**config.mk**
```make
export PLATFORM = ihp-sg13g2
export DESIGN_NAME = serial_parallel_rx
export DESIGN_NICKNAME = d
export VERILOG_FILES = /design/src/rtl/serial_parallel_rx.sv
export SDC_FILE = /design/constraint.sdc
export NUM_CORES = 1
export LEC_CHECK = 0
export ABC_AREA = 1
export BUFFER_PORTS_ARGS = -buffer_cell sg13g2_buf_1
export CORE_UTILIZATION = 25
export DETAILED_ROUTE_END_ITERATION = 16
export SYNTH_ARGS = -nofsm -noshare
export SYNTH_HDL_FRONTEND = slang
export SYNTH_SLANG_ARGS = --single-unit
export TNS_END_PERCENT = 100
```
**constraint.sdc**
```tcl
create_clock -name clk -period 1.3 [get_ports clk]
set_input_delay 0.26 -clock clk [delete_from_list [all_inputs] [get_ports clk]]
set_output_delay 0.26 -clock clk [all_outputs]
set_load 0.02 [all_outputs]
```
**src/rtl/serial_parallel_rx.sv**
```systemverilog
// Receive deserializer: hunts for a sync word in an LSB-first bit stream,
// then assembles fixed-length frames of words onto a valid/ready output.
module serial_parallel_rx #(
   parameter int unsigned      WIDTH       = 16,
   parameter logic [WIDTH-1:0] SYNC_WORD   = 16'hA5C3,
   parameter int unsigned      FRAME_WORDS = 8
) (
   input  logic             clk,
   input  logic             rst_n,
   input  logic             serial_signal,
   input  logic             bit_valid,
   input  logic             data_ready,
   output logic [WIDTH-1:0] parallel_data,
   output logic             data_valid,
   output logic             locked,
   output logic             sync_found,
   output logic             frame_done,
   output logic             overrun
);

   localparam int unsigned FW = $clog2(WIDTH + 1);
   localparam int unsigned BW = $clog2(WIDTH);
   localparam int unsigned CW = (FRAME_WORDS > 1) ? $clog2(FRAME_WORDS) : 1;

   localparam logic [FW-1:0] FILL_FULL = FW'(WIDTH);
   localparam logic [BW-1:0] BIT_LAST  = BW'(WIDTH - 1);
   localparam logic [CW-1:0] WORD_LAST = CW'(FRAME_WORDS - 1);

   typedef enum logic {
      HUNT    = 1'b0,
      ALIGNED = 1'b1
   } state_t;

   state_t           state_q, state_d;
   logic [WIDTH-1:0] sr_q, sr_d;
   logic [FW-1:0]    fill_q, fill_d;
   logic [BW-1:0]    bit_cnt_q, bit_cnt_d;
   logic [CW-1:0]    word_cnt_q, word_cnt_d;
   logic [WIDTH-1:0] data_q, data_d;
   logic             valid_q, valid_d;
   logic             sync_q, sync_d;
   logic             done_q, done_d;
   logic             ovr_q, ovr_d;

   logic [WIDTH-1:0] sr_nx;
   logic [FW-1:0]    fill_nx;
   logic             word_done;

   assign sr_nx   = {serial_signal, sr_q[WIDTH-1:1]};
   assign fill_nx = (fill_q == FILL_FULL) ? fill_q : fill_q + FW'(1);

   always_comb begin
      state_d    = state_q;
      sr_d       = sr_q;
      fill_d     = fill_q;
      bit_cnt_d  = bit_cnt_q;
      word_cnt_d = word_cnt_q;
      sync_d     = 1'b0;
      done_d     = 1'b0;
      word_done  = 1'b0;

      if (bit_valid) begin
         sr_d = sr_nx;
         unique case (state_q)
            HUNT: begin
               fill_d = fill_nx;
               // Sliding window: every new bit re-tests the last WIDTH bits.
               if (fill_nx == FILL_FULL && sr_nx == SYNC_WORD) begin
                  state_d    = ALIGNED;
                  sync_d     = 1'b1;
                  bit_cnt_d  = '0;
                  word_cnt_d = '0;
               end
            end
            ALIGNED: begin
               if (bit_cnt_q == BIT_LAST) begin
                  word_done = 1'b1;
                  bit_cnt_d = '0;
                  if (word_cnt_q == WORD_LAST) begin
                     done_d     = 1'b1;
                     state_d    = HUNT;
                     fill_d     = '0;
                     word_cnt_d = '0;
                  end else begin
                     word_cnt_d = word_cnt_q + CW'(1);
                  end
               end else begin
                  bit_cnt_d = bit_cnt_q + BW'(1);
               end
            end
            default: state_d = HUNT;
         endcase
      end
   end

   always_comb begin
      data_d  = data_q;
      valid_d = valid_q;
      ovr_d   = ovr_q;
      if (word_done) begin
         // A pending word being accepted this cycle frees the slot.
         if (!valid_q || data_ready) begin
            data_d  = sr_nx;
            valid_d = 1'b1;
         end else begin
            ovr_d = 1'b1;
         end
      end else if (valid_q && data_ready) begin
         valid_d = 1'b0;
      end
   end

   always_ff @(posedge clk) begin
      if (!rst_n) begin
         state_q    <= HUNT;
         sr_q       <= '0;
         fill_q     <= '0;
         bit_cnt_q  <= '0;
         word_cnt_q <= '0;
         data_q     <= '0;
         valid_q    <= 1'b0;
         sync_q     <= 1'b0;
         done_q     <= 1'b0;
         ovr_q      <= 1'b0;
      end else begin
         state_q    <= state_d;
         sr_q       <= sr_d;
         fill_q     <= fill_d;
         bit_cnt_q  <= bit_cnt_d;
         word_cnt_q <= word_cnt_d;
         data_q     <= data_d;
         valid_q    <= valid_d;
         sync_q     <= sync_d;
         done_q     <= done_d;
         ovr_q      <= ovr_d;
      end
   end

   assign parallel_data = data_q;
   assign data_valid    = valid_q;
   assign locked        = (state_q == ALIGNED);
   assign sync_found    = sync_q;
   assign frame_done    = done_q;
   assign overrun       = ovr_q;

endmodule

```
==> run_results.csv, run 1 <==
group,metric,value,unit
floorplan,chipWidth,164,um
worst_setup_path,crit_path_top_delay_cell,"dfrbpq_1",
route,ant_nets,0,
clock_tree,cts_resized,0,
place,place.gp.congestion,0.452,
route,drt-initial-drc-count,90,
floorplan,io_pins,26,
finish,nNetsFinal,365,
worst_setup_path,critPathLaunch,"fill_q[0]$_SDFFE_PN0P_",
finish,multi_input_area,0.00150,mm2
floorplan,die-area,0.0270,mm2
timing,worst_pin_slew,0.215,ns
worst_setup_path,crit_arrival,1.23,ns
clock_tree,tritoncts,"built",
clock_tree,cts_max_level,3,
worst_setup_path,max_stage_delay,0.24,ns
timing,tns,0,ns
power_and_ir_drop,peakVddDrop,12.9,mV
timing,period_share,0.851,
worst_setup_path,worstReg2RegStart,"fill_q[0]$_SDFFE_PN0P_",
worst_setup_path,startpoint_type,"flip-flop",
worst_setup_path,crit_path_cell_trace,"nand2_2 > nor2b_2 > nand2_2 > nand2_1 > nand2_2 > nor2_1 > nand2_1 > nand2_2 > nand2_1 > nor2_1 > nor2b_1",
timing,setup_violations,0,
finish,layout.area.seq,0.00235,mm2
yosys,synth_mux_area_frac,0,
worst_setup_path,crit_family,"simple AND/OR/NAND/NOR gates",
timing,hold_violations,0,
worst_setup_path,r2r_end,"bit_cnt_q[0]$_SDFFE_PN0P_",
clock_tree,numCtsBuffers,9,
finish,diodes,0,
worst_setup_path,path_class,"flip-flop to flip-flop",
grt,grt_pass1_wl,11000,um
yosys,yosysWarnings,1,
worst_setup_path,cp.required,1.43,ns
grt,grt_antenna_before_repair,0,
clock_tree,cts_buffer_depth,2,
run_status,status,"finished, final reports clean",
clock_tree,cts-root-buf,"buf_4",
timing,min_period,1.11,ns
yosys,synth_seq_area_share,0.563,
clock_tree,clk_pin_slew,0.05,ns
hold_path,holdPathStages,3,
timing,rsz0062_at_grt,"false",
route,firstDrtPassIters,4,
yosys,synth_comb_area_leader,"simple AND/OR/NAND/NOR gates",
grt,grt_pass1_vias,1941,
yosys,avgSynthCellArea,15.5,um2
yosys,netlist_area,0.00418,mm2
finish,nFillCells,1084,
finish,finalCoreUtilization,0.304,
finish,layout-drive-gt1-share,0.0615,
timing,max_freq,903,MHz
hold_path,hp-class,"primary input to flip-flop",
worst_setup_path,cpMostUsedCell,"nand2_2",
yosys,synth-seq-cells,48,
worst_setup_path,ff2ff_setup_slack,0.19,ns
floorplan,num_tap_cells,0,
yosys,synthCells,269,
route,drt-wirelength-per-cell,18.8,um
run,max-cap-violations,0,
floorplan,core,0.0160,mm2
timing,drv_fanout,0,
floorplan,rows,33,
yosys,synthSimpleGateAreaFrac,0.189,
grt,track_usage,0.0368,
clock_tree,clkSinkCount,48,
hold_path,min_to,"bit_cnt_q[2]$_SDFFE_PN0P_",
grt,grt_max_degree,9,
timing,slew_viol_final,0,
place,dpl.hpwl,5340,um
hold_path,hp-start,"rst_n",
timing,slew_headroom,0.914,
finish,synthToLayoutAreaGrowth,16.7,%
route,routed_wl,6730,um
power_and_ir_drop,pwr_density_cell,559,mW/mm2
timing,holdWs,0.249,ns
clock_tree,hold_buffers,0,
route,viasPerCell,5.24,
floorplan,die_y,164,um
yosys,synthXorXnorAreaFrac,0.00695,
worst_setup_path,critPathBufInv,0,
worst_setup_path,worst-path-max-fanout,5,
power_and_ir_drop,leakage,710,nW
route,num_vias,1877,
place,numPortBuffers,25,
floorplan,initial_utilization,0.260,
route,drc,0,
timing,clock-skew-final,0.00806,ns
worst_setup_path,worst_r2r_path_depth,11,
worst_setup_path,worstSetupEndpointType,"flip-flop",
grt,grt-ovfl-total,0,
yosys,synth-compound-area-share,0.163,
clock_tree,insertion_delay,0.24,ns
yosys,synth_cell_types,22,
-- per-stage QoR --
step / area (um2) / setup WS, ns / power (mW) / cells
detailed placement: 4740 / 0.113 / 2.19 / 348
global route: 4870 / 0.0341 / 2.83 / 358
CTS: 4870 / 0.147 / 2.75 / 357
global placement: 4740 / 0.135 / 2.18 / 348
finish: 4870 / 0.193 / 2.73 / 358
floorplan: 4520 / 0.329 / 2.15 / 316
-- registers in the layout, indices dropped and copies added, names as in the netlist --
name           count
overrun            1
bit_cnt_q          4
word_cnt_q         3
locked             1
data_valid         1
fill_q             5
sync_found         1
frame_done         1
sr_q              15
parallel_data     16
-- worst min-delay path: stages --
cell and delay (ns):
buf_1 0.09, nand3_1 0.06, nand2_1 0.04
-- final cells by class --
cell class | instances | area share
Tie cell | 48 | 0.0715
Multi-Input combinational cell | 169 | 0.308
Sequential cell | 48 | 0.483
Timing Repair Buffer | 45 | 0.0678
Clock buffer | 9 | 0.0268
Inverter | 39 | 0.0436
-- layout by cell type (no fill, tap or decap), types with 8 or more instances in the layout --
cell type,synthesis,final
a21oi_1,42,42
o21ai_1,33,33
nor2_1,16,16
nand2_1,30,30
dfrbpq_1,48,48
inv_1,39,39
tiehi,1,48
nand2_2,8,8
nand3_1,17,17
buf_1,8,43
buf_4,2,9
-- synth_stat cells --
library cell,instances,area (um2)
nand3b_1,2,25.4
nand2_1,30,218
xnor2_1,1,14.5
nor2b_2,2,25.4
nor2_1,16,116
buf_4,2,29.0
nand2b_1,7,63.5
xor2_1,1,14.5
o21ai_1,33,299
inv_1,39,212
buf_2,2,18.1
nor2_2,1,10.9
nor4_1,2,21.8
a21oi_1,42,381
nor3_1,2,18.1
buf_1,8,58.1
nand4_1,3,32.7
dfrbpq_1,48,2350
nand2_2,8,87.1
nand3_1,17,154
nor2b_1,2,18.1
tiehi,1,7.26
-- worst max-delay path by stage --
stage	end	slack [ns]	cells after the start
2_1_floorplan	parallel_data[10]$_SDFFE_PN0P_	0.33	7
3_3_place_gp	word_cnt_q[2]$_SDFFE_PN0P_	0.13	10
3_5_place_dp	parallel_data[6]$_SDFFE_PN0P_	0.11	7
4_1_cts	parallel_data[6]$_SDFFE_PN0P_	0.15	8
5_1_grt	parallel_data[6]$_SDFFE_PN0P_	0.03	8
6_report	bit_cnt_q[0]$_SDFFE_PN0P_	0.19	11
-- where the power goes --
group	switching, mW	internal [mW]
clock	0.309	0.254
sequential	0.0226	2.03
combinational	0.0780	0.0330
-- logic make-up after synthesis --
| kind of cell | Yosys count |
|---|---|
| AO/OA/AOI/OAI | 75 |
| XOR/XNOR | 2 |
| buffers and inverters | 51 |
| flip-flops | 48 |
| other | 1 |
| AND/OR/NAND/NOR | 92 |
-- routing by layer --
layer / global-route usage / vias to the layer above / wire length [um]
Metal4: 0 / 0 / 109
Metal1: - / 1042 / -
Metal3: 0.0589 / 27 / 2970
Metal5: 0 / - / 0
Metal2: 0.0917 / 808 / 3650
-- repair_timing --
| action | 4_1_cts | 5_1_grt |
|---|---|---|
| endpoints found under the setup margin | 0 | 1 |
| setup buffers | 0 | 1 |
| hold endpoints to repair | 0 | 0 |
(Power assumes the default switching activity.)
==> run 2: changes to the inputs <==
clock period = 0.9 ns   (was 1.3 ns; I/O delays follow)
==> run 2 against run 1 <==
Compared with the run above:
- the run now ends with setup timing unresolved
- combinational power rose by 130%
- fmax rose by 4.6%
- via count rose by 10%
- clock power rose by 66%
- clock skew fell by 0.0024 ns
- critical endpoint is now word_cnt_q[2]$_SDFFE_PN0P_
==> run_results.csv, run 2 (synthesized netlist as in run 1, its figures left out) <==
group,metric,value,unit
timing,period_share,1.18,
power_and_ir_drop,leakage,658,nW
power_and_ir_drop,peakVddDrop,9.13,mV
clock_tree,cts-root-buf,"buf_4",
worst_setup_path,startpoint_type,"flip-flop",
grt,grt_max_degree,9,
place,place_ws,-0.120,ns
hold_path,hp-class,"primary input to flip-flop",
timing,holdWs,0.233,ns
worst_setup_path,cpMostUsedCell,"nand2_2",
route,metal2Wirelength,4520,um
finish,nFillCells,1065,
grt,grt-ovfl-total,0,
clock_tree,hold_buffers,0,
place,post_dp_cell_area,0.00534,mm2
worst_setup_path,crit_path_cell_trace,"nand2_2 > xnor2_1 > nand2b_1 > nor2_2 > nand2_2 > nand2_2 > nand2_2 > nand2_2 > nor2b_2",
floorplan,die-area,0.0270,mm2
floorplan,core,0.0160,mm2
route,wl_metal3,3190,um
finish,finalCoreUtilization,0.365,
worst_setup_path,worstSetupEndpointType,"flip-flop",
place,dpl.hpwl,5970,um
timing,min_period,1.06,ns
finish,largest_reg_flops,16,
worst_setup_path,critPathBufInv,0,
run_status,status,"finished, violations left",
clock_tree,insertion_delay,0.23,ns
finish,fin_cells,435,
floorplan,die_y,164,um
worst_setup_path,worst-path-max-fanout,5,
place,dp_cells,413,
place,numPortBuffers,25,
finish,diodes,0,
floorplan,num_tap_cells,0,
floorplan,chipWidth,164,um
timing,max_freq,945,MHz
timing,worst_slack,-0.158,ns
worst_setup_path,crit_arrival,1.17,ns
clock_tree,cts_max_level,3,
timing,slew_headroom,0.933,
clock_tree,tritoncts,"built",
worst_setup_path,path_class,"flip-flop to flip-flop",
grt,track_usage,0.0423,
worst_setup_path,cp_num_cells,9,
route,drc,0,
route,dr.max_layer_used,"Metal4",
finish,layout_commonest_cell,"buf_1",
place,place.gp.congestion,0.458,
floorplan,initial_utilization,0.260,
route,viasPerCell,4.75,
grt,grt_pass1_vias,2149,
timing,drv_fanout,0,
power_and_ir_drop,pwr_density_cell,706,mW/mm2
clock_tree,cts_buffer_depth,2,
worst_setup_path,max_stage_delay,0.20,ns
clock_tree,clk_pin_slew,0.05,ns
finish,nNetsFinal,436,
route,drt-initial-drc-count,140,
run,max-cap-violations,0,
timing,slew_viol_final,0,
route,num_vias,2066,
timing,tns,-3.46,ns
finish,synthToLayoutAreaGrowth,40.2,%
route,firstDrtPassIters,4,
route,drt-wirelength-per-cell,17.9,um
hold_path,holdPathStages,3,
worst_setup_path,cp.required,1.02,ns
timing,hold_violations,0,
run_status,violations,"setup timing",
clock_tree,clkSinkCount,48,
timing,clock-skew-final,0.00561,ns
finish,design_area,0.00586,mm2
finish,final_cell_mix,"buf_1, tiehi, dfrbpq_1, inv_1, a21oi_1",
timing,worst_pin_slew,0.169,ns
timing,setup_violations,30,
floorplan,rows,33,
route,ant_nets,0,
worst_setup_path,crit_path_top_delay_cell,"dfrbpq_2",
finish,layout-drive-gt1-share,0.172,
floorplan,io_pins,26,
grt,grt_antenna_before_repair,0,
power_and_ir_drop,total_power,4.14,mW
timing,rsz0062_at_grt,"true",
route,routed_wl,7800,um
worst_setup_path,worst_r2r_path_depth,9,
grt,grt_pass1_wl,12800,um
worst_setup_path,crit_family,"simple AND/OR/NAND/NOR gates",
route,wl_metal4,96,um
clock_tree,numCtsBuffers,9,
==> run 2: changes by cell type in the layout (fill, tap and decap cells not counted), sizes merged <==
cell  before  now
buf       54  131
==> run 2: final cells by class <==
cell class,count,area (um2),area share
Sequential cell,48,2360,0.403
Timing Repair Buffer,116,1160,0.197
Inverter,39,214,0.0366
Clock buffer,15,174,0.0297
Tie cell,48,348,0.0595
Multi-Input combinational cell,169,1600,0.274
==> run 2: worst reg2reg max path, stage by stage (launching register included) <==
cell,delay (ns)
dfrbpq_2,0.20
nand2_2,0.07
xnor2_1,0.13
nand2b_1,0.12
nor2_2,0.08
nand2_2,0.06
nand2_2,0.06
nand2_2,0.09
nand2_2,0.04
nor2b_2,0.09
==> run 2: final timing paths <==
kind | startpoint | end | slack [ns]
min | rst_n | locked$_SDFFE_PN0P_ | 0.23
max | fill_q[0]$_SDFFE_PN0P_ | word_cnt_q[2]$_SDFFE_PN0P_ | -0.16
min reg2reg | parallel_data[12]$_SDFFE_PN0P_ | parallel_data[12]$_SDFFE_PN0P_ | 0.29
max reg2reg | fill_q[0]$_SDFFE_PN0P_ | word_cnt_q[2]$_SDFFE_PN0P_ | -0.16
==> run 2: repair_timing <==
item | CTS | global route
setup buffers | 9 | 3
pin swaps | 2 | 11
setup endpoints to repair | 32 | 34
resized for setup | 21 | 19
==> run 2: routing by layer <==
layer   up-vias  global-route usage
Metal1     1199                   -
Metal2      846               0.110
Metal3       21              0.0640
Metal4        0                   0
Metal5        -                   0
==> run 2: power breakdown <==
| part | internal, mW | switching (mW) |
|---|---|---|
| logic | 0.0986 | 0.152 |
| registers | 2.93 | 0.0158 |
| clock network | 0.443 | 0.496 |
| total | 3.47 | 0.664 |
==> run 3: changes to the inputs <==
ABC_AREA = not set   (was 1)
==> run 3 against run 2 <==
Compared with the run above:
- the run still ends with setup timing unresolved
- largest power group unchanged
- clock-buffer cell count is 1 higher
- worst hold slack worse by 0.0099 ns
- sequential power is 2% lower
- highest routed layer unchanged
==> run_results.csv, run 3 <==
group,metric,value,unit
route,drc,0,
worst_setup_path,worstReg2RegStart,"bit_cnt_q[1]$_SDFFE_PN0P_",
route,num_vias,2139,
floorplan,die_y,168,um
finish,layout_commonest_cell,"buf_1",
grt,grt_antenna_before_repair,0,
yosys,synth_mux_area_frac,0.00826,
yosys,synth_cell_types,33,
yosys,synthXorXnorAreaFrac,0.00661,
power_and_ir_drop,p_sw_frac,0.148,
worst_setup_path,critPathBufInv,2,
worst_setup_path,crit_arrival,1.20,ns
yosys,synthSimpleGateAreaFrac,0.223,
yosys,ys.flop_type,"dfrbpq_1",
worst_setup_path,r2r_end,"parallel_data[10]$_SDFFE_PN0P_",
power_and_ir_drop,p_clk_frac,0.237,
power_and_ir_drop,p_seq_frac,0.724,
power_and_ir_drop,pwr_density_cell,685,mW/mm2
yosys,avgSynthCellArea,16.3,um2
worst_setup_path,crit_family,"simple AND/OR/NAND/NOR gates",
route,drt-initial-drc-count,95,
worst_setup_path,path_class,"flip-flop to flip-flop",
finish,largest_reg_flops,16,
worst_setup_path,crit_path_top_delay_cell,"and4_1",
finish,finalCoreUtilization,0.344,
timing,drv_fanout,0,
power_and_ir_drop,combPwrFrac,0.040,
finish,synthToLayoutAreaGrowth,32.8,%
timing,setup_violations,32,
clock_tree,clkSinkCount,48,
timing,slew_viol_final,0,
grt,track_usage,0.0414,
clock_tree,hold_buffers,0,
yosys,synth_top_area_cell,"dfrbpq_1",
place,numPortBuffers,25,
yosys,synth_top_area_share,0.535,
yosys,synth-seq-cells,48,
route,firstDrtPassIters,4,
yosys,synth_comb_area_leader,"simple AND/OR/NAND/NOR gates",
timing,period_share,1.22,
yosys,netlist_area,0.00439,mm2
yosys,synth-compound-area-share,0.169,
yosys,synth_seq_area_share,0.535,
route,ant_nets,0,
yosys,yosysMostFrequentCell,"dfrbpq_1",
timing,max_freq,913,MHz
worst_setup_path,worstSetupEndpointType,"flip-flop",
hold_path,hp-start,"serial_signal",
finish,diodes,0,
worst_setup_path,crit_path_cell_trace,"and4_1 > nand3_1 > buf_4 > nor2_2 > buf_8 > nand2_2 > a21oi_2",
floorplan,chipWidth,168,um
power_and_ir_drop,intPower,3.40,mW
run,max-cap-violations,0,
clock_tree,cts-root-buf,"buf_4",
route,wl_metal4,85,um
timing,worst_slack,-0.195,ns
route,routed_wl,8150,um
timing,rsz0062_at_grt,"true",
route,viasPerCell,5.18,
place,place_ws,-0.178,ns
clock_tree,cts_max_level,3,
route,wl_metal3,3500,um
worst_setup_path,startpoint_type,"flip-flop",
run_status,status,"finished, violations left",
worst_setup_path,worst-path-max-fanout,8,
run_status,violations,"setup timing",
route,metal2Wirelength,4570,um
clock_tree,tritoncts,"built",
finish,final_cell_mix,"buf_1, tiehi, dfrbpq_1, o21ai_1",
yosys,yosysWarnings,1,
clock_tree,clk_pin_slew,0.05,ns
clock_tree,cts_buffer_depth,2,
yosys,synth_common_cells,"dfrbpq_1, a21oi_1, nand2_1",
timing,worst_pin_slew,0.267,ns
clock_tree,insertion_delay,0.24,ns
grt,grt_pass1_wl,13300,um
timing,min_period,1.10,ns
timing,clock-skew-final,0.00567,ns
place,place.gp.congestion,0.454,
worst_setup_path,ff2ff_setup_slack,-0.20,ns
hold_path,hp-class,"primary input to flip-flop",
yosys,synthTopCellsByArea,"dfrbpq_1, a21oi_1, o21ai_1",
yosys,synthCells,269,
grt,grt_pass1_vias,2248,
floorplan,num_tap_cells,0,
place,dpl.hpwl,6180,um
route,drt-wirelength-per-cell,19.7,um
worst_setup_path,max_stage_delay,0.20,ns
floorplan,rows,34,
floorplan,io_pins,26,
finish,layout-drive-gt1-share,0.206,
power_and_ir_drop,switchingPower,0.591,mW
grt,grt-ovfl-total,0,
floorplan,die-area,0.0281,mm2
worst_setup_path,cp.required,1.00,ns
floorplan,core,0.0170,mm2
hold_path,min_to,"parallel_data[15]$_SDFFE_PN0P_",
clock_tree,numCtsBuffers,9,
floorplan,initial_utilization,0.259,
hold_path,holdPathStages,4,
power_and_ir_drop,peakVddDrop,11.4,mV
finish,nNetsFinal,413,
timing,slew_headroom,0.894,
worst_setup_path,worst_r2r_path_depth,7,
timing,hold_violations,0,
power_and_ir_drop,leakage,718,nW
grt,grt_max_degree,9,
-- run 3: worst max path at each step --
| stage | start | to | slack (ns) | cells after the start |
|---|---|---|---|---|
| 6_report | bit_cnt_q[1]$_SDFFE_PN0P_ | parallel_data[10]$_SDFFE_PN0P_ | -0.20 | 7 |
| 5_1_grt | bit_cnt_q[1]$_SDFFE_PN0P_ | parallel_data[10]$_SDFFE_PN0P_ | -0.25 | 7 |
| 4_1_cts | fill_q[3]$_SDFFE_PN0P_ | locked$_SDFFE_PN0P_ | -0.18 | 6 |
| 3_5_place_dp | sr_q[11]$_SDFFE_PN0P_ | locked$_SDFFE_PN0P_ | -0.18 | 6 |
| 3_3_place_gp | sr_q[11]$_SDFFE_PN0P_ | locked$_SDFFE_PN0P_ | -0.15 | 6 |
| 2_1_floorplan | sr_q[11]$_SDFFE_PN0P_ | locked$_SDFFE_PN0P_ | -0.15 | 5 |
-- run 3: final cells by class --
type | instances | area (um2)
clock buffer | 16 | 181
fill | 1110 | 11100
inverter | 9 | 59.9
multi-input combinational | 193 | 1980
sequential | 48 | 2370
tie | 48 | 348
timing repair buffer | 99 | 900
-- run 3: timing repair --
action,CTS,global route
gates resized for setup,24,12
endpoints found under the setup margin,34,34
pin swaps,18,7
setup buffers,4,0
-- run 3: tightest hold or removal path: stages --
cell and delay, ns:
buf_1 0.07, buf_1 0.09, nand2_2 0.04, a21oi_2 0.04
-- run 3: cells by family after synthesis --
group / count (synthesis)
buffers and inverters: 27
and+or+nand+nor: 110
other: 1
DFF: 48
xor gates and xnor gates: 2
AOI/OAI and AO/OA: 79
muxes: 2
-- run 3: layer usage --
layer / track usage / part of all wire
Metal2: 0.107 / 0.56
Metal3: 0.0634 / 0.43
Metal4: 0 / 0.010
Metal5: 0 / 0
-- run 3: metrics by stage --
step                cells  power (mW)  setup TNS, ns  area (um2)  hold slack (ns)
floorplan             316        3.03          -2.85        4830            0.281
global route          413        4.13          -6.57        5840            0.214
finish                413        4.00          -4.61        5840            0.224
CTS                   413        4.02          -4.20        5770            0.211
detailed placement    393        3.08          -4.11        5450            0.292
global placement      393        3.08          -3.56        5450            0.282
-- run 3: power groups by stage --
stage | Sequential [mW] | Combinational (mW) | Clock [mW]
after floorplan | 2.93 | 0.0906 | 0
after global placement | 2.93 | 0.146 | 0
after detailed placement | 2.93 | 0.148 | 0
after CTS | 2.89 | 0.152 | 0.977
after global routing | 2.89 | 0.178 | 1.06
final | 2.89 | 0.158 | 0.947
